### src/rtl/debounce_pair_pkg.sv
// Shared types and constants for the debounce_pair input conditioner.
// Imported by debounce_ch and debounce_pair.
package debounce_pkg;

  typedef enum logic [0:0] {
    DB_STABLE = 1'b0,
    DB_CHECK  = 1'b1
  } db_state_t;

  localparam int unsigned DB_SYNC_STAGES = 32'd2;

endpackage

### src/rtl/debounce_pair_ch.sv
// One debounce channel: accepts a new level after HOLD consecutive differing samples.
// Optional 2-flop input synchronizer selected by `DEBOUNCE_PAIR_SYNC_EN.
module debounce_ch
  import debounce_pkg::*;
#(
  parameter int unsigned CNT_W = 32'd4,
  parameter int unsigned HOLD  = 32'd10
) (
  input  logic c,
  input  logic r,
  input  logic a,
  output logic d,
  output logic chg
);

  localparam logic [CNT_W-1:0] HOLD_M1 = CNT_W'(HOLD - 32'd1);
  localparam logic [CNT_W-1:0] CNT_ONE = CNT_W'(32'd1);

  if ((HOLD < 32'd1) || (HOLD > ((32'd1 << CNT_W) - 32'd1))) begin : g_bad_hold
    $error("debounce_ch: HOLD out of range for CNT_W");
  end

  logic s;

`ifdef DEBOUNCE_PAIR_SYNC_EN
  logic [DB_SYNC_STAGES-1:0] sync_q;
  logic [DB_SYNC_STAGES-1:0] sync_d;

  // Synchronizer shift: newest sample enters at bit 0
  always_comb begin
    sync_d = {sync_q[DB_SYNC_STAGES-2:0], a};
  end

  // Synchronizer flops
  always_ff @(posedge c) begin
    if (r) begin
      sync_q <= {DB_SYNC_STAGES{1'b0}};
    end else begin
      sync_q <= sync_d;
    end
  end

  assign s = sync_q[DB_SYNC_STAGES-1];
`else
  assign s = a;
`endif

  db_state_t        state_q, state_d;
  logic [CNT_W-1:0] cnt_q, cnt_d;
  logic             lev_q, lev_d;
  logic             chg_q, chg_d;

  // Next-state, counter and strobe logic
  always_comb begin
    state_d = state_q;
    cnt_d   = cnt_q;
    lev_d   = lev_q;
    chg_d   = 1'b0;
    case (state_q)
      DB_STABLE: begin
        if (s != lev_q) begin
          if (HOLD == 32'd1) begin
            lev_d = s;
            chg_d = 1'b1;
          end else begin
            state_d = DB_CHECK;
            cnt_d   = CNT_ONE;
          end
        end else begin
          cnt_d = {CNT_W{1'b0}};
        end
      end
      DB_CHECK: begin
        if (s == lev_q) begin
          // bounce: drop back without a strobe, next mismatch restarts at 1
          state_d = DB_STABLE;
          cnt_d   = {CNT_W{1'b0}};
        end else if (cnt_q == HOLD_M1) begin
          state_d = DB_STABLE;
          cnt_d   = {CNT_W{1'b0}};
          lev_d   = s;
          chg_d   = 1'b1;
        end else begin
          cnt_d = cnt_q + CNT_ONE;
        end
      end
      default: begin
        state_d = DB_STABLE;
        cnt_d   = {CNT_W{1'b0}};
      end
    endcase
  end

  // State, counter, level and strobe registers
  always_ff @(posedge c) begin
    if (r) begin
      state_q <= DB_STABLE;
      cnt_q   <= {CNT_W{1'b0}};
      lev_q   <= 1'b0;
      chg_q   <= 1'b0;
    end else begin
      state_q <= state_d;
      cnt_q   <= cnt_d;
      lev_q   <= lev_d;
      chg_q   <= chg_d;
    end
  end

  assign d   = lev_q;
  assign chg = chg_q;

endmodule

### src/rtl/debounce_pair.sv
// Multi-channel debouncer: CH independent debounce_ch instances on clock c.
// Define DEBOUNCE_PAIR_SYNC_EN to add a 2-flop synchronizer per input.
module debounce_pair
  import debounce_pkg::*;
#(
  parameter int unsigned CH    = 32'd2,
  parameter int unsigned CNT_W = 32'd4,
  parameter int unsigned HOLD  = 32'd10
) (
  input  logic          c,
  input  logic          r,
  input  logic [CH-1:0] a,
  output logic [CH-1:0] d,
  output logic [CH-1:0] chg
);

  for (genvar i = 0; i < CH; i++) begin : g_ch
    debounce_ch #(
      .CNT_W (CNT_W),
      .HOLD  (HOLD)
    ) u_ch (
      .c   (c),
      .r   (r),
      .a   (a[i]),
      .d   (d[i]),
      .chg (chg[i])
    );
  end

endmodule

### config.mk
export PLATFORM = asap7
export DESIGN_NAME = debounce_pair
export DESIGN_NICKNAME = d
export VERILOG_FILES = /design/src/rtl/debounce_pair_pkg.sv /design/src/rtl/debounce_pair_ch.sv /design/src/rtl/debounce_pair.sv
export SDC_FILE = /design/constraint.sdc
export NUM_CORES = 1
export LEC_CHECK = 0
export BUFFER_PORTS_ARGS = -buffer_cell BUFx3_ASAP7_75t_R
export CAP_MARGIN = 0
export CORE_AREA = 1 1 5.1 5.3
export CORNER = BC
export DETAILED_ROUTE_END_ITERATION = 8
export DIE_AREA = 0 0 6.1 6.3
export GPL_TIMING_DRIVEN = 0
export HOLD_SLACK_MARGIN = 8.0
export PLACE_DENSITY = 0.77
export SLEW_MARGIN = 20
export SYNTH_ARGS = -nofsm -noshare
export SYNTH_HDL_FRONTEND = slang
export SYNTH_SLANG_ARGS = --single-unit
### constraint.sdc
# times in ps, capacitances in fF
create_clock -name c -period 225 [get_ports c]
set_input_delay 0 -clock c [delete_from_list [all_inputs] [get_ports c]]
set_output_delay 0 -clock c [all_outputs]
set_load 10 [all_outputs]
### asap7_excerpts/config.mk
# Excerpt of asap7/config.mk
# A value set with ?= is a default, which the design's own settings replace.
export DONT_USE_CELLS          = *x1p*_ASAP7* *xp*_ASAP7*
export DONT_USE_CELLS          += SDF* ICG*
export IO_PLACER_H             ?= M4
export IO_PLACER_V             ?= M5
export MIN_ROUTING_LAYER       ?= M2
export MIN_CLK_ROUTING_LAYER   ?= M4
export MAX_ROUTING_LAYER       ?= M7
### asap7_excerpts/tech.lef
# Excerpt of asap7/lef/asap7_tech_1x_201209.lef
LAYER M2
  TYPE ROUTING ;
  DIRECTION HORIZONTAL ;
  WIDTH 0.018 ;
  PITCH 0.045 0.036 ;
END M2
LAYER M3
  TYPE ROUTING ;
  DIRECTION VERTICAL ;
  PITCH 0.036 ;
  WIDTH 0.018 ;
END M3
LAYER M4
  TYPE ROUTING ;
  DIRECTION HORIZONTAL ;
  PITCH 0.048 ;
  WIDTH 0.024 ;
END M4
LAYER M5
  TYPE ROUTING ;
  DIRECTION VERTICAL ;
  PITCH 0.048 ;
  WIDTH 0.024 ;
END M5
LAYER M6
  TYPE ROUTING ;
  DIRECTION HORIZONTAL ;
  PITCH 0.064 ;
  WIDTH 0.032 ;
END M6
LAYER M7
  TYPE ROUTING ;
  DIRECTION VERTICAL ;
  PITCH 0.064 ;
  WIDTH 0.032 ;
  TYPE ROUTING ;
  DIRECTION VERTICAL ;
END M7
# Excerpt of asap7/lef/asap7sc7p5t_28_R_1x_220121a.lef
SITE asap7sc7p5t
  CLASS CORE ;
  SIZE 0.054 BY 0.270 ;
END asap7sc7p5t
### asap7_excerpts/setRC.tcl
# Excerpt of asap7/setRC.tcl
# Resistance in kohm and capacitance in fF, per um of wire. Final timing uses extracted values instead.
set_layer_rc -layer M2 -resistance 4.62311E-02 -capacitance 1.84542E-01
set_layer_rc -layer M3 -resistance 3.63251E-02 -capacitance 1.53955E-01
set_layer_rc -layer M4 -resistance 2.03083E-02 -capacitance 1.89434E-01
set_layer_rc -layer M5 -resistance 1.93005E-02 -capacitance 1.71593E-01
set_layer_rc -layer M6 -resistance 1.18619E-02 -capacitance 1.76146E-01
set_layer_rc -layer M7 -resistance 1.25311E-02 -capacitance 1.47030E-01
set_wire_rc -signal -resistance 3.23151E-02 -capacitance 1.73323E-01
set_wire_rc -clock -resistance 5.13971E-02 -capacitance 1.44549E-01
### asap7_excerpts/cells.lib
/* An excerpt, not the whole library; the values are those that the flow read. Cells: for some kinds
   of gate, the type with the most total area after synthesis of run 1. Some cells of the worst
   setup path after synthesis of run 1 are included. Some of that path's arcs have their delay
   table, with only the index points near the path's slews and loads. Where several tables fit an
   arc's edges, the slowest sets its delay; tables that set no delay on this path are left out. All
   files have the units and conditions of the first. Other cells, attributes and tables are omitted.
   */
/* asap7/lib/NLDM/asap7sc7p5t_AO_RVT_FF_nldm_211120.lib.gz */
library (asap7sc7p5t_AO_RVT_FF_nldm_211120) {
  delay_model : table_lookup;
  capacitive_load_unit (1,ff);
  leakage_power_unit : "1pW";
  time_unit : "1ps";
  voltage_unit : "1V";
  input_threshold_pct_fall : 50;
  input_threshold_pct_rise : 50;
  nom_temperature : 0;
  nom_voltage : 0.77;
  output_threshold_pct_fall : 50;
  output_threshold_pct_rise : 50;
  slew_lower_threshold_pct_fall : 10;
  slew_lower_threshold_pct_rise : 10;
  slew_upper_threshold_pct_fall : 90;
  slew_upper_threshold_pct_rise : 90;
  operating_conditions (PVT_0P77V_0C) {
    process : 1;
    temperature : 0;
    voltage : 0.77;
  }
  cell (AO21x1_ASAP7_75t_R) {
    area : 0.08748;
    leakage_power () {
      value : 82.0151;
    }
    pin (Y) {
      direction : output;
      function : "(A1 * A2) + (B)";
    }
    pin (A1) {
      direction : input;
      capacitance : 0.620008;
      rise_capacitance : 0.620008;
      fall_capacitance : 0.611597;
    }
    pin (A2) {
      direction : input;
      capacitance : 0.634173;
      rise_capacitance : 0.634173;
      fall_capacitance : 0.634001;
    }
    pin (B) {
      direction : input;
      capacitance : 0.634463;
      rise_capacitance : 0.626818;
      fall_capacitance : 0.634463;
    }
  }
}
/* asap7/lib/NLDM/asap7sc7p5t_INVBUF_RVT_FF_nldm_220122.lib.gz */
library (asap7sc7p5t_INVBUF_RVT_FF_nldm_211120) {
  cell (INVx1_ASAP7_75t_R) {
    area : 0.04374;
    leakage_power () {
      value : 32.6162;
    }
    pin (Y) {
      direction : output;
      function : "!A";
    }
    pin (A) {
      direction : input;
      capacitance : 0.683716;
      rise_capacitance : 0.683678;
      fall_capacitance : 0.683716;
    }
  }
}
/* asap7/lib/NLDM/asap7sc7p5t_OA_RVT_FF_nldm_211120.lib.gz */
library (asap7sc7p5t_OA_RVT_FF_nldm_211120) {
  lu_table_template (delay_template_7x7_x1) {
    variable_1 : input_net_transition;
    variable_2 : total_output_net_capacitance;
  }
  cell (OA211x2_ASAP7_75t_R) {
    area : 0.11664;
    pin (Y) {
      direction : output;
      function : "(A1 * B * C) + (A2 * B * C)";
      timing () {
        related_pin : "B";
        timing_sense : positive_unate;
        timing_type : combinational;
        when : "(A1 * !A2 * C)";
        cell_rise (delay_template_7x7_x1) {
          index_1 ("10, 20");
          index_2 ("1.44, 2.88, 5.76");
          values ( \
            "21.0047, 23.8775, 28.6563", \
            "23.1398, 26.0131, 30.7879" \
          );
        }
      }
    }
    pin (A1) {
      direction : input;
      capacitance : 0.541166;
      rise_capacitance : 0.536639;
      fall_capacitance : 0.541166;
    }
    pin (A2) {
      direction : input;
      capacitance : 0.570419;
      rise_capacitance : 0.570067;
      fall_capacitance : 0.570419;
    }
    pin (B) {
      direction : input;
      capacitance : 0.437017;
      rise_capacitance : 0.437017;
      fall_capacitance : 0.430291;
    }
    pin (C) {
      direction : input;
      capacitance : 0.447261;
      rise_capacitance : 0.447261;
      fall_capacitance : 0.439142;
    }
  }
}
/* asap7/lib/NLDM/asap7sc7p5t_SIMPLE_RVT_FF_nldm_211120.lib.gz */
library (asap7sc7p5t_SIMPLE_RVT_FF_nldm_250407) {
  lu_table_template (delay_template_7x7) {
    variable_1 : input_net_transition;
    variable_2 : total_output_net_capacitance;
  }
  cell (NAND2x1_ASAP7_75t_R) {
    area : 0.08748;
    pin (Y) {
      direction : output;
      function : "(!A) + (!B)";
      timing () {
        related_pin : "B";
        timing_sense : negative_unate;
        timing_type : combinational;
        cell_rise (delay_template_7x7) {
          index_1 ("20, 40, 80");
          index_2 ("0.72, 1.44, 2.88");
          values ( \
            "10.0462, 12.84, 17.2648", \
            "13.3297, 16.99, 22.7989", \
            "18.2496, 23.0692, 30.6842" \
          );
        }
      }
    }
    pin (A) {
      direction : input;
      capacitance : 1.07898;
      rise_capacitance : 1.07898;
      fall_capacitance : 1.04531;
    }
    pin (B) {
      direction : input;
      capacitance : 1.08055;
      rise_capacitance : 1.07894;
      fall_capacitance : 1.08055;
    }
  }
  cell (OR5x1_ASAP7_75t_R) {
    area : 0.11664;
    pin (Y) {
      direction : output;
      function : "(A) + (B) + (C) + (D) + (E)";
      timing () {
        related_pin : "E";
        timing_sense : positive_unate;
        timing_type : combinational;
        cell_fall (delay_template_7x7) {
          index_1 ("10, 20, 40");
          index_2 ("2.88, 5.76, 11.52");
          values ( \
            "40.6736, 49.1681, 63.9006", \
            "42.1233, 50.6051, 65.3382", \
            "44.5211, 53.0345, 67.7755" \
          );
        }
      }
    }
    pin (A) {
      direction : input;
      capacitance : 0.56734;
      rise_capacitance : 0.56734;
      fall_capacitance : 0.565436;
    }
    pin (B) {
      direction : input;
      capacitance : 0.522478;
      rise_capacitance : 0.511084;
      fall_capacitance : 0.522478;
    }
    pin (C) {
      direction : input;
      capacitance : 0.520474;
      rise_capacitance : 0.508527;
      fall_capacitance : 0.520474;
    }
    pin (D) {
      direction : input;
      capacitance : 0.52088;
      rise_capacitance : 0.508005;
      fall_capacitance : 0.52088;
    }
    pin (E) {
      direction : input;
      capacitance : 0.561649;
      rise_capacitance : 0.547954;
      fall_capacitance : 0.561649;
    }
  }
}
/* asap7/lib/NLDM/asap7sc7p5t_SEQ_RVT_FF_nldm_220123.lib */
library (asap7sc7p5t_SEQ_RVT_FF_nldm_220123) {
  lu_table_template (delay_template_7x7) {
    variable_1 : input_net_transition;
    variable_2 : total_output_net_capacitance;
  }
  cell (DFFHQNx1_ASAP7_75t_R) {
    area : 0.2916;
    leakage_power () {
      value : 150.698;
    }
    pin (QN) {
      direction : output;
      function : "IQN";
      timing () {
        related_pin : "CLK";
        timing_sense : non_unate;
        timing_type : rising_edge;
        cell_rise (delay_template_7x7) {
          index_1 ("5, 10");
          index_2 ("2.88, 5.76");
          values ( \
            "42.5329, 51.6495", \
            "44.0722, 53.2093" \
          );
        }
      }
    }
    pin (CLK) {
      direction : input;
      capacitance : 0.52201;
      rise_capacitance : 0.517449;
      fall_capacitance : 0.52201;
    }
    pin (D) {
      direction : input;
      capacitance : 0.62135;
      rise_capacitance : 0.62135;
      fall_capacitance : 0.619256;
    }
    ff (IQN,IQNN) {
      clocked_on : "CLK";
      next_state : "!D";
    }
  }
}
# Use of the excerpt's cells after synthesis of run 1
synth_cell_usage:
  columns: ["cell", "n", "total_area_um2"]
  rows:
  - ["DFFHQNx1", 14, 4.082]
  - ["AO21x1", 6, 0.525]
  - ["INVx1", 12, 0.525]
  - ["OA211x2", 4, 0.467]
  - ["NAND2x1", 5, 0.437]
  - ["OR5x1", 2, 0.233]
  - ["types not in the excerpt (11)", 32, 3.003]
  - ["total", 75, 9.273]

# Slew, load and delay along the worst setup path after synthesis of run 1
# No wires, ideal clock.
synth_path_start:
  kind: "reg-to-reg"
  launch_clk_at_ps: 0.0
synth_arcs:
  columns: ["cell", "arc", "edge_in_out", "input_slew_ps", "fanout", "output_load_fF", "arc_delay_ps"]
  rows:
  - ["DFFHQNx1", "CLK->QN", "rise->rise", 0.0, 3, 3.20, 42.0]
  - ["INVx3", "A->Y", "rise->fall", 27.7, 5, 3.04, 9.3]
  - ["OR5x1", "E->Y", "fall->fall", 11.3, 4, 3.39, 42.4]
  - ["NAND2x1", "B->Y", "fall->rise", 25.2, 1, 0.44, 9.7]
  - ["OA211x2", "B->Y", "rise->rise", 12.0, 1, 0.62, 19.8]
synth_path_end:
  t_arrival_ps: 123.2
  required_time_ps: 209.8
  path_slack_ps: 86.6

==> results of run 1 <==
state kept, by name (all words and copies together), names as in the netlist:
register and flops:
g_ch.u_ch.state_q 2, g_ch.u_ch.cnt_q 8, g_ch.u_ch.d 2, g_ch.u_ch.chg 2
layer usage:
metal  GRT usage, %  vias to the layer above  wire, um
M1                -                      279         -
M2             9.93                      323        57
M3             7.24                       21        54
M4             2.98                        5        13
M5             2.94                        0         5
M6                0                        0         0
M7                0                        -         0
cell usage in the layout, fill, tap and decap left out:
master / count
AND3x1: 5
OR3x4: 2
XNOR2x2: 2
AO21x1: 6
NOR2x1: 4
DFFHQNx1: 14
BUFx3: 7
INVx2: 2
INVx3: 1
AND2x2: 5
OA21x2: 5
INVx1: 12
OR5x1: 2
OR4x2: 1
OR3x1: 1
NAND2x1: 5
BUFx2: 16
OA211x2: 4
area by class of cell:
| type | count | area (um2) |
|---|---|---|
| Multi-Input combinational cell | 42 | 4.18 |
| Sequential cell | 14 | 4.08 |
| Fill cell | 75 | 4.77 |
| Inverter | 15 | 0.714 |
| Clock buffer | 3 | 0.219 |
| Buffer | 4 | 0.292 |
| Tap cell | 30 | 0.875 |
| Timing Repair Buffer | 16 | 1.27 |
worst min path at each step:
stage | start | to | slack [ps] | cells after the start
after floorplan | a[0] | g_ch[0].u_ch.d$_SDFFE_PP0P_ | 11 | 1
after global placement | a[1] | g_ch[1].u_ch.d$_SDFFE_PP0P_ | 23 | 2
after detailed placement | a[0] | g_ch[0].u_ch.d$_SDFFE_PP0P_ | 23 | 2
after CTS | a[0] | g_ch[0].u_ch.state_q$_SDFF_PP0_ | 8 | 4
after global routing | a[1] | g_ch[1].u_ch.state_q$_SDFF_PP0_ | 9 | 4
final | a[1] | g_ch[1].u_ch.state_q$_SDFF_PP0_ | 10 | 4
power by group through the flow:
stage | clock network (W) | logic, W | registers [W]
2_1_floorplan | 0 | 0.00000842 | 0.0000999
3_3_place_gp | 0 | 0.0000107 | 0.000100
3_5_place_dp | 0 | 0.0000108 | 0.000100
4_1_cts | 0.0000483 | 0.0000131 | 0.0000968
5_1_grt | 0.0000519 | 0.0000141 | 0.0000968
6_report | 0.0000476 | 0.0000135 | 0.0000968
cell usage after synthesis:
| library cell | instances |
|---|---|
| AO21x1 | 6 |
| XNOR2x2 | 2 |
| INVx1 | 12 |
| NOR2x1 | 4 |
| NAND2x1 | 5 |
| OA211x2 | 4 |
| INVx2 | 2 |
| DFFHQNx1 | 14 |
| AND3x1 | 5 |
| AND2x2 | 5 |
| OR3x4 | 2 |
| INVx3 | 1 |
| OR4x2 | 1 |
| BUFx2 | 4 |
| OA21x2 | 5 |
| OR5x1 | 2 |
| OR3x1 | 1 |
cells by family after synthesis:
family                 share of synthesized area [%]
AND/OR/NAND/NOR                                 25.5
buffers and inverters                           10.8
AO/OA/AOI/OAI                                   16.2
flip-flops                                      44.0
XOR/XNOR                                        3.46
worst max-delay path, cell delays in order, from the launching register on:
cell      delay [ps]
DFFHQNx1          52
INVx2             10
OR5x1             40
NAND2x1           11
OA211x2           20
BUFx2             13
stage by stage:
stage | util, % | hold slack (ps)
floorplan | - | 11.1
global placement | 65.6 | 23.0
detailed placement | 65.6 | 23.2
CTS | 70.5 | 8.13
global route | 70.9 | 8.89
finish | 70.9 | 9.61
==> summary.txt, run 1 <==
Outcome
  • Status: complete, no violations

Final layout
  • Number of diodes: 0
  • Share of layout cells above drive strength 1: a little under half
  • Syn-to-layout area delta: 25.5%
  • Cell Count, Final, Fillers Out: 124
  • Post-layout nets: 100
  • Design area: 11.6 um2

Route
  • Pre-Repair DR Iteration Count: 2
  • Antenna viol nets, final: 0
  • DRC violations left: 0
  • Final wirelength: 129 um
  • Wire per inst: 1.04 um
  • DR iter-0 viols: 3
  • Vias: around 630
  • DR vias/cell: approximately 5

Global route
  • Largest net degree at the start of global routing: 8
  • All-layer global routing usage: 4.59%
  • First-pass GRT wire length: 220 um
  • Global route overflow: 0
  • Vias in the first global route: 572

Timing
  • Final WS setup: 71.6 ps
  • Total Neg Setup Slack: 0 ps
  • Least-Margin Pin Slew: approximately 39 ps
  • Tcrit/Tclk final: 68.2%
  • Max_slew headroom: ~88%
  • Final hold viol count: 0
  • Fin crit period: 153 ps
  • RSZ-0062 raised after global routing: false
  • Fmax achieved: 6520 MHz
  • Skew final: about 0.34 ps
  • Final setup viols: 0
  • Final slew viol count: 0

Floorplan
  • Die area: 38.4 um2
  • # rows: 15
  • Boundary pin count: 8
  • Die H: 6.30 um
  • Initial Util: between 50 and 60%
  • Core ar.: 16.4 um2
  • Die W: 6.10 um

Clock tree
  • Inserted Clock Buffers: 3
  • Root Driver: BUFx2
  • H-tree depth: 1
  • Number of clock sinks: 14
  • Reg clk slew, reported paths: 18 ps
  • Worst-skew pair later-pin latency: 31 ps
  • Buffers from clock root to sink, at most: 2
  • CTS tree: done
  • Hold-fix buffers, CTS: 8
  • Post_cts resized: 0
  • Post-CTS Setup Bufs: 0

Place
  • GPL Wtd Cong: 0.519
  • Port-buffer cells: 7
  • Post-DP HPWL: 91.2 um
  • Post-Place Setup Slack: 81.7 ps
  • Placed Cells incl. Taps: 112
  • Dpl cell area: 10.8 um2

Synth
  • Yosys cell types: 17
  • Ranking of synthesized cells by area: DFFHQNx1 (44%), AO21x1 (5.7%), INVx1 (5.7%), OA21x2 (5.5%), OA211x2 (5.0%)
  • Leading area contributor after synthesis: DFFHQNx1
  • Yosys warns: 1
  • Number of synthesized register bits: 14
  • Syn avg cell area: 0.124 um2
  • Register area share after synthesis: 44.0%
  • Mapped Cells: 75
  • Mapped Area: 9.27 um2
  • Syn nets: 79
  • Synth top area share: between 40% and 50%

Worst setup path
  • Crit path to: g_ch[0].u_ch.d$_SDFFE_PP0P_
  • RR Startpoint: g_ch[0].u_ch.cnt_q[1]$_SDFF_PP0_
  • Critical R2R Capture: g_ch[0].u_ch.d$_SDFFE_PP0P_
  • R2R cell count: 5
  • Crit path from: g_ch[0].u_ch.cnt_q[1]$_SDFF_PP0_
  • Crit path kind: reg -> reg
  • Reg-to-reg setup timing slack: approximately 70 ps
  • Critical Path Start Type: flop
  • Crit-path max FO: 6
  • Data arrival time of the critical path: approximately 180 ps
  • Crit end category: flop
  • WP data required: approximately 250 ps

Power and ir drop
  • Cell-internal power: 0.000121 W
  • Clk network pwr share: 30.1%
  • Switching Share: a little under a quarter
  • Power per cell area: 13600 mW/mm2
  • Max VDD drop: approximately 3.4 mV
  • Gate power share: approximately 8.6%
  • Tot Pwr: 0.000158 W
  • Pleak: 7.35 nW
  • Register share of total power: 61.3%
  • P_sw: 0.0000370 W

Flow run
  • Max cap viols: 0

Worst hold path
  • Min-delay worst type: in -> reg
Power figures use the tool's default switching activity.
==> inputs of run 2 (changes only) <==
--- a/config.mk
+++ b/config.mk
@@ -7,13 +7,13 @@
 export LEC_CHECK = 0
 export BUFFER_PORTS_ARGS = -buffer_cell BUFx3_ASAP7_75t_R
 export CAP_MARGIN = 0
-export CORE_AREA = 1 1 5.1 5.3
+export CORE_AREA = 1 1 5.5 5.7
 export CORNER = BC
 export DETAILED_ROUTE_END_ITERATION = 8
-export DIE_AREA = 0 0 6.1 6.3
+export DIE_AREA = 0 0 6.5 6.7
 export GPL_TIMING_DRIVEN = 0
 export HOLD_SLACK_MARGIN = 8.0
-export PLACE_DENSITY = 0.77
+export PLACE_DENSITY = 0.68
 export SLEW_MARGIN = 20
 export SYNTH_ARGS = -nofsm -noshare
 export SYNTH_HDL_FRONTEND = slang
==> constraint.sdc (replaced) <==
# times in ps, capacitances in fF
create_clock -name c -period 138 [get_ports c]
set_input_delay 0 -clock c [delete_from_list [all_inputs] [get_ports c]]
set_output_delay 0 -clock c [all_outputs]
set_load 10 [all_outputs]
==> summary.txt, run 2 (synthesis gave the netlist of run 1 again) <==
Final layout
  • Most frequent cells in the layout: BUFx3 (14), BUFx2 (13), DFFHQNx1 (13) (was BUFx2 (16), DFFHQNx1 (14), INVx1 (12))
  • Biggest register: g_ch.u_ch.cnt_q (unchanged)
  • Design area: 12.2 um2 (was 11.6 um2)
  • Cell Count, Final, Fillers Out: 132 (was 124)
  • FILL cells: 117 (was 75)
  • Number of diodes: 0 (unchanged)
  • Final core occ: 59.9% (was 70.9%)
  • Share of layout cells above drive strength 1: 52.0% (was 47.9%)
  • Commonest non-fill, non-tap cell in the layout: BUFx3 (was BUFx2)
  • Syn-to-layout area delta: 31.3% (was 25.5%)
  • Max reg flops: 8 (unchanged)
  • Post-layout nets: 104 (was 100)

Timing
  • Fin crit period: 137 ps (was 153 ps)
  • Final WS setup: 1.40 ps (was 71.6 ps)
  • Skew final: 1.90 ps (was 0.340 ps)
  • Least-Margin Pin Slew: 39.9 ps (was 39.3 ps)
  • Fmax achieved: 7320 MHz (was 6520 MHz)
  • Final slew viol count: 0 (unchanged)
  • Final hold viol count: 0 (unchanged)
  • RSZ-0062 raised after global routing: true (was false)
  • Tcrit/Tclk final: 99.0% (was 68.2%)
  • Worst Hold Slack: 9.74 ps (was 9.61 ps)
  • Max_slew headroom: 87.5% (was 87.7%)
  • Final setup viols: 0 (unchanged)

Route
  • DR iter-0 viols: 16 (was 3)
  • Final wirelength: 121 um (was 129 um)
  • Wire per inst: 0.917 um (was 1.04 um)
  • Antenna viol nets, final: 0 (unchanged)
  • Vias: 620 (was 628)
  • DR vias/cell: 4.70 (was 5.06)
  • DRC violations left: 0 (unchanged)
  • Pre-Repair DR Iteration Count: 2 (unchanged)

Power and ir drop
  • Power per cell area: 20900 mW/mm2 (was 13600 mW/mm2)
  • Pleak: 8.21 nW (was 7.35 nW)
  • Max VDD drop: 5.75 mV (was 3.36 mV)

Worst setup path
  • CP cell instances: INVx2, OR5x1, NAND2x1, OA211x2 (was INVx2, OR5x1, NAND2x1, OA211x2, BUFx2)
  • Critical Path Start Type: flop (unchanged)
  • Cell depth of the worst setup path: 4 (was 5)
  • Data arrival time of the critical path: 160 ps (was 179 ps)
  • R2R cell count: 4 (was 5)
  • Crit-path slowest cell: DFFHQNx1 (unchanged)
  • Crit path kind: reg -> reg (unchanged)
  • Crit end category: flop (unchanged)
  • Crit-path max FO: 4 (was 6)
  • WP buf/inv: 1 (was 2)
  • CP top delay family: simple AND/OR/NAND/NOR gates (was flip-flops)
  • WP data required: 161 ps (was 251 ps)
  • CP peak stage delay: 48 ps (was 52 ps)

Clock tree
  • Inserted Clock Buffers: 3 (unchanged)
  • H-tree depth: 1 (unchanged)
  • Reg clk slew, reported paths: 17 ps (was 18 ps)
  • Buffers from clock root to sink, at most: 2 (unchanged)
  • CTS tree: done (unchanged)
  • Number of clock sinks: 14 (unchanged)
  • Worst-skew pair later-pin latency: 30 ps (was 31 ps)
  • Root Driver: BUFx2 (unchanged)

Global route
  • Largest net degree at the start of global routing: 8 (unchanged)
  • Vias in the first global route: 584 (was 572)
  • All-layer global routing usage: 3.93% (was 4.59%)
  • Global route overflow: 0 (unchanged)
  • First-pass GRT wire length: 212 um (was 220 um)

Floorplan
  • Core ar.: 20.3 um2 (was 16.4 um2)
  • Die area: 43.6 um2 (was 38.4 um2)
  • Initial Util: 45.6% (was 56.5%)
  • Die W: 6.50 um (was 6.10 um)
  • Die H: 6.70 um (was 6.30 um)
  • Boundary pin count: 8 (unchanged)
  • # rows: 17 (was 15)

Flow run
  • Max cap viols: 0 (unchanged)

Worst hold path
  • Min-delay worst type: in -> reg (unchanged)
  • Hold Crit Depth: 4 (unchanged)

Place
  • Post-Place Setup Slack: -5.14 ps (was 81.7 ps)
  • Placed Cells incl. Taps: 116 (was 112)
  • Port-buffer cells: 7 (unchanged)
  • GPL Wtd Cong: 0.511 (was 0.519)
  • Dpl cell area: 10.9 um2 (was 10.8 um2)
  • Post-DP HPWL: 87.1 um (was 91.2 um)

Outcome
  • Status: complete, no violations (unchanged)
run 2: repair_timing:
| item | in CTS | in global routing |
|---|---|---|
| endpoints found under the setup margin | 1 | 2 |
| gates resized for setup | 1 | 1 |
| hold endpoints to repair | 6 | 0 |
| hold buffers | 6 | 0 |
| setup buffers | 1 | 6 |
| pin swaps | 0 | 4 |
run 2: metal layers:
layer  global-route usage [%]  up-vias  wire, um
M1                          -      287         -
M2                       7.58      297        46
M3                       7.07       30        55
M4                       2.33        6        14
M5                       2.56        0         5
M6                          0        0         0
M7                          0        -         0
run 2: path summary, 6_finish.rpt:
kind	end	from	slack, ps
max	g_ch[1].u_ch.d$_SDFFE_PP0P_	g_ch[1].u_ch.cnt_q[1]$_SDFF_PP0_	1
max reg2reg	g_ch[1].u_ch.d$_SDFFE_PP0P_	g_ch[1].u_ch.cnt_q[1]$_SDFF_PP0_	1
min reg2reg	g_ch[0].u_ch.cnt_q[0]$_SDFF_PP0_	g_ch[0].u_ch.state_q$_SDFF_PP0_	47
min	g_ch[1].u_ch.state_q$_SDFF_PP0_	a[1]	10
run 2: final cells by class:
cell class / instances / area (um2) / area share [%]
Sequential cell: 14 / 4.10 / 33.7
Inverter: 15 / 0.729 / 5.99
Multi-Input combinational cell: 42 / 4.18 / 34.4
Tap cell: 34 / 0.991 / 8.14
Buffer: 4 / 0.292 / 2.40
Clock buffer: 3 / 0.219 / 1.80
Timing Repair Buffer: 20 / 1.66 / 13.7
run 2: where the power goes:
part	switching, W	total, W	leakage [nW]	internal (W)
Clock	0.0000453	0.0000749	0.130	0.0000295
Sequential	0.00000360	0.000158	2.33	0.000154
Combinational	0.00000865	0.0000220	5.74	0.0000133
Total	0.0000576	0.000255	8.21	0.000197
run 2: metrics by stage:
step | TNS [ps] | power [W]
floorplan | -0.368 | 0.000177
global placement | -7.86 | 0.000181
detailed placement | -7.29 | 0.000181
CTS | 0 | 0.000256
global route | -2.94 | 0.000261
finish | 0 | 0.000255
run 2: tightest hold or removal path, stage by stage:
cell     delay, ps
BUFx2           10
BUFx3           12
XNOR2x2         19
AND3x1          11
==> inputs of run 3 (changes only) <==
--- a/config.mk
+++ b/config.mk
@@ -7,13 +7,14 @@
 export LEC_CHECK = 0
 export BUFFER_PORTS_ARGS = -buffer_cell BUFx3_ASAP7_75t_R
 export CAP_MARGIN = 0
-export CORE_AREA = 1 1 5.5 5.7
+export CORE_AREA = 1 1 5.1 5.3
 export CORNER = BC
 export DETAILED_ROUTE_END_ITERATION = 8
-export DIE_AREA = 0 0 6.5 6.7
+export DIE_AREA = 0 0 6.1 6.3
 export GPL_TIMING_DRIVEN = 0
 export HOLD_SLACK_MARGIN = 8.0
-export PLACE_DENSITY = 0.68
+export PLACE_DENSITY = 0.77
+export RECOVER_POWER = 25
 export SLEW_MARGIN = 20
 export SYNTH_ARGS = -nofsm -noshare
 export SYNTH_HDL_FRONTEND = slang
==> constraint.sdc (replaced) <==
# times in ps, capacitances in fF
create_clock -name c -period 180 [get_ports c]
set_input_delay 0 -clock c [delete_from_list [all_inputs] [get_ports c]]
set_output_delay 0 -clock c [all_outputs]
set_load 10 [all_outputs]
==> summary.txt, run 3 (synthesis gave the netlist of run 1 again) <==
Timing
  • Skew final: 0.340 ps (was 1.90 ps)
  • Final slew viol count: 0 (unchanged)
  • Fin crit period: 153 ps (was 137 ps)
  • Least-Margin Pin Slew: 39.3 ps (was 39.9 ps)
  • Worst Hold Slack: 9.61 ps (was 9.74 ps)
  • Final hold viol count: 0 (unchanged)
  • Fmax achieved: 6520 MHz (was 7320 MHz)
  • Final setup viols: 0 (unchanged)
  • Max_slew headroom: 87.7% (was 87.5%)
  • RSZ-0062 raised after global routing: false (was true)
  • Tcrit/Tclk final: 85.2% (was 99.0%)
  • Total Neg Setup Slack: 0 ps (unchanged)
  • Final WS setup: 26.6 ps (was 1.40 ps)

Worst setup path
  • WP data required: 206 ps (was 161 ps)
  • Crit-path slowest cell: DFFHQNx1 (unchanged)
  • Crit end category: flop (unchanged)
  • CP cell instances: INVx2, OR5x1, NAND2x1, OA211x2, BUFx2 (was INVx2, OR5x1, NAND2x1, OA211x2)
  • RR Startpoint: g_ch[0].u_ch.cnt_q[1]$_SDFF_PP0_ (was g_ch[1].u_ch.cnt_q[1]$_SDFF_PP0_)
  • Data arrival time of the critical path: 179 ps (was 160 ps)
  • CP peak stage delay: 52 ps (was 48 ps)
  • Crit-path max FO: 6 (was 4)
  • R2R cell count: 5 (was 4)
  • Reg-to-reg setup timing slack: 27 ps (was 1 ps)
  • Crit path kind: reg -> reg (unchanged)
  • Critical R2R Capture: g_ch[0].u_ch.d$_SDFFE_PP0P_ (was g_ch[1].u_ch.d$_SDFFE_PP0P_)
  • Critical Path Start Type: flop (unchanged)

Final layout
  • Cell Count, Final, Fillers Out: 124 (was 132)
  • Number of diodes: 0 (unchanged)
  • Commonest non-fill, non-tap cell in the layout: BUFx2 (was BUFx3)
  • Share of layout cells above drive strength 1: 47.9% (was 52.0%)
  • Most frequent cells in the layout: BUFx2 (18), DFFHQNx1 (14), INVx1 (12) (was BUFx3 (14), BUFx2 (13), DFFHQNx1 (13))
  • Syn-to-layout area delta: 25.2% (was 31.3%)
  • Post-layout nets: 100 (was 104)
  • Max reg flops: 8 (unchanged)
  • Biggest register: g_ch.u_ch.cnt_q (unchanged)
  • Final core occ: 70.8% (was 59.9%)

Power and ir drop
  • Register share of total power: 61.3% (was 62.0%)
  • Pleak: 7.28 nW (was 8.21 nW)
  • Clk network pwr share: 30.1% (was 29.4%)
  • P_sw: 0.0000463 W (was 0.0000576 W)
  • Max VDD drop: 4.20 mV (was 5.75 mV)
  • Cell-internal power: 0.000151 W (was 0.000197 W)
  • Gate power share: 8.6% (about the same)
  • Power per cell area: 17000 mW/mm2 (was 20900 mW/mm2)
  • Switching Share: 23.4% (was 22.6%)

Global route
  • First-pass GRT wire length: 220 um (was 212 um)
  • Largest net degree at the start of global routing: 8 (unchanged)
  • Global route overflow: 0 (unchanged)
  • Vias in the first global route: 572 (was 584)
  • All-layer global routing usage: 4.59% (was 3.93%)

Route
  • Pre-Repair DR Iteration Count: 2 (unchanged)
  • Wire per inst: 1.04 um (was 0.917 um)
  • DR iter-0 viols: 3 (was 16)
  • DR vias/cell: 5.06 (was 4.70)
  • Vias: 628 (was 620)
  • Antenna viol nets, final: 0 (unchanged)
  • Final wirelength: 129 um (was 121 um)
  • DRC violations left: 0 (unchanged)

Clock tree
  • H-tree depth: 1 (unchanged)
  • Root Driver: BUFx2 (unchanged)
  • Post-CTS Setup Bufs: 0 (was 1)
  • CTS tree: done (unchanged)
  • Buffers from clock root to sink, at most: 2 (unchanged)
  • Number of clock sinks: 14 (unchanged)
  • Inserted Clock Buffers: 3 (unchanged)
  • Worst-skew pair later-pin latency: 31 ps (was 30 ps)
  • Reg clk slew, reported paths: 18 ps (was 17 ps)

Place
  • Placed Cells incl. Taps: 112 (was 116)
  • GPL Wtd Cong: 0.519 (was 0.511)
  • Port-buffer cells: 7 (unchanged)
  • Post-Place Setup Slack: 36.7 ps (was -5.14 ps)
  • Post-DP HPWL: 91.2 um (was 87.1 um)

Worst hold path
  • Min-delay worst type: in -> reg (unchanged)
  • Hold Crit Depth: 4 (unchanged)
  • Hold Crit Start: a[1] (unchanged)
  • Hold Path End: g_ch[1].u_ch.state_q$_SDFF_PP0_ (unchanged)

Floorplan
  • Die area: 38.4 um2 (was 43.6 um2)
  • Boundary pin count: 8 (unchanged)
  • # rows: 15 (was 17)
  • Initial Util: 56.5% (was 45.6%)
  • Core ar.: 16.4 um2 (was 20.3 um2)
  • Die H: 6.30 um (was 6.70 um)
  • Die W: 6.10 um (was 6.50 um)

Flow run
  • Max cap viols: 0 (unchanged)

Outcome
  • Status: complete, no violations (unchanged)
run 3: cell count changes in the layout (fill, tap and decap cells not counted), sizes merged:
cell  previous run  this run
BUF             27        23
run 3: critical path, delay by kind of cell, from the launching register on:
family	cells	cell delay [ps]
buffers and inverters	2	23
AND/OR/NAND/NOR	2	52
AO/OA/AOI/OAI	1	20
flip-flops	1	52
run 3: routing by layer:
metal / vias to the layer above / part of all wire, % / wire (um) / track usage [%]
M1: 279 / - / - / -
M2: 323 / 44 / 57 / 9.93
M3: 21 / 42 / 54 / 7.24
M4: 5 / 10 / 13 / 2.98
M5: 0 / 3.9 / 5 / 2.94
M6: 0 / 0 / 0 / 0
M7: - / 0 / 0 / 0
run 3: worst max path at each step:
stage               slack [ps]                          end                             start  cells after the start
global placement            37  g_ch[0].u_ch.d$_SDFFE_PP0P_  g_ch[0].u_ch.cnt_q[2]$_SDFF_PP0_                      4
finish                      27  g_ch[0].u_ch.d$_SDFFE_PP0P_  g_ch[0].u_ch.cnt_q[1]$_SDFF_PP0_                      5
detailed placement          37  g_ch[0].u_ch.d$_SDFFE_PP0P_  g_ch[0].u_ch.cnt_q[1]$_SDFF_PP0_                      4
CTS                         29  g_ch[0].u_ch.d$_SDFFE_PP0P_  g_ch[0].u_ch.cnt_q[1]$_SDFF_PP0_                      5
global route                23  g_ch[0].u_ch.d$_SDFFE_PP0P_  g_ch[0].u_ch.cnt_q[1]$_SDFF_PP0_                      5
floorplan                   42  g_ch[0].u_ch.d$_SDFFE_PP0P_  g_ch[0].u_ch.cnt_q[2]$_SDFF_PP0_                      4
run 3: through the flow:
| stage | instance area (um2) | total power (W) |
|---|---|---|
| global route | 11.6 | 0.000203 |
| detailed placement | 10.8 | 0.000139 |
| CTS | 11.6 | 0.000198 |
| floorplan | 9.27 | 0.000135 |
| finish | 11.6 | 0.000197 |
| global placement | 10.8 | 0.000139 |
run 3: layout make-up:
class | count | area (um2)
buffer | 4 | 0.292
clock buffer | 3 | 0.219
fill | 77 | 4.80
inverter | 15 | 0.714
multi-input combinational | 42 | 4.18
sequential | 14 | 4.08
tap | 30 | 0.875
timing repair buffer | 16 | 1.24
run 3: timing repair:
item,in CTS,in global routing
hold endpoints to repair,6,1
gates resized for setup,0,0
hold buffers,8,1
run 3: power groups by stage:
stage               sequential [W]  combinational, W  clock [W]
floorplan                 0.000125         0.0000105          0
detailed placement        0.000125         0.0000135          0
CTS                       0.000121         0.0000163  0.0000604
global route              0.000121         0.0000176  0.0000648
finish                    0.000121         0.0000169  0.0000595
global placement          0.000125         0.0000134          0
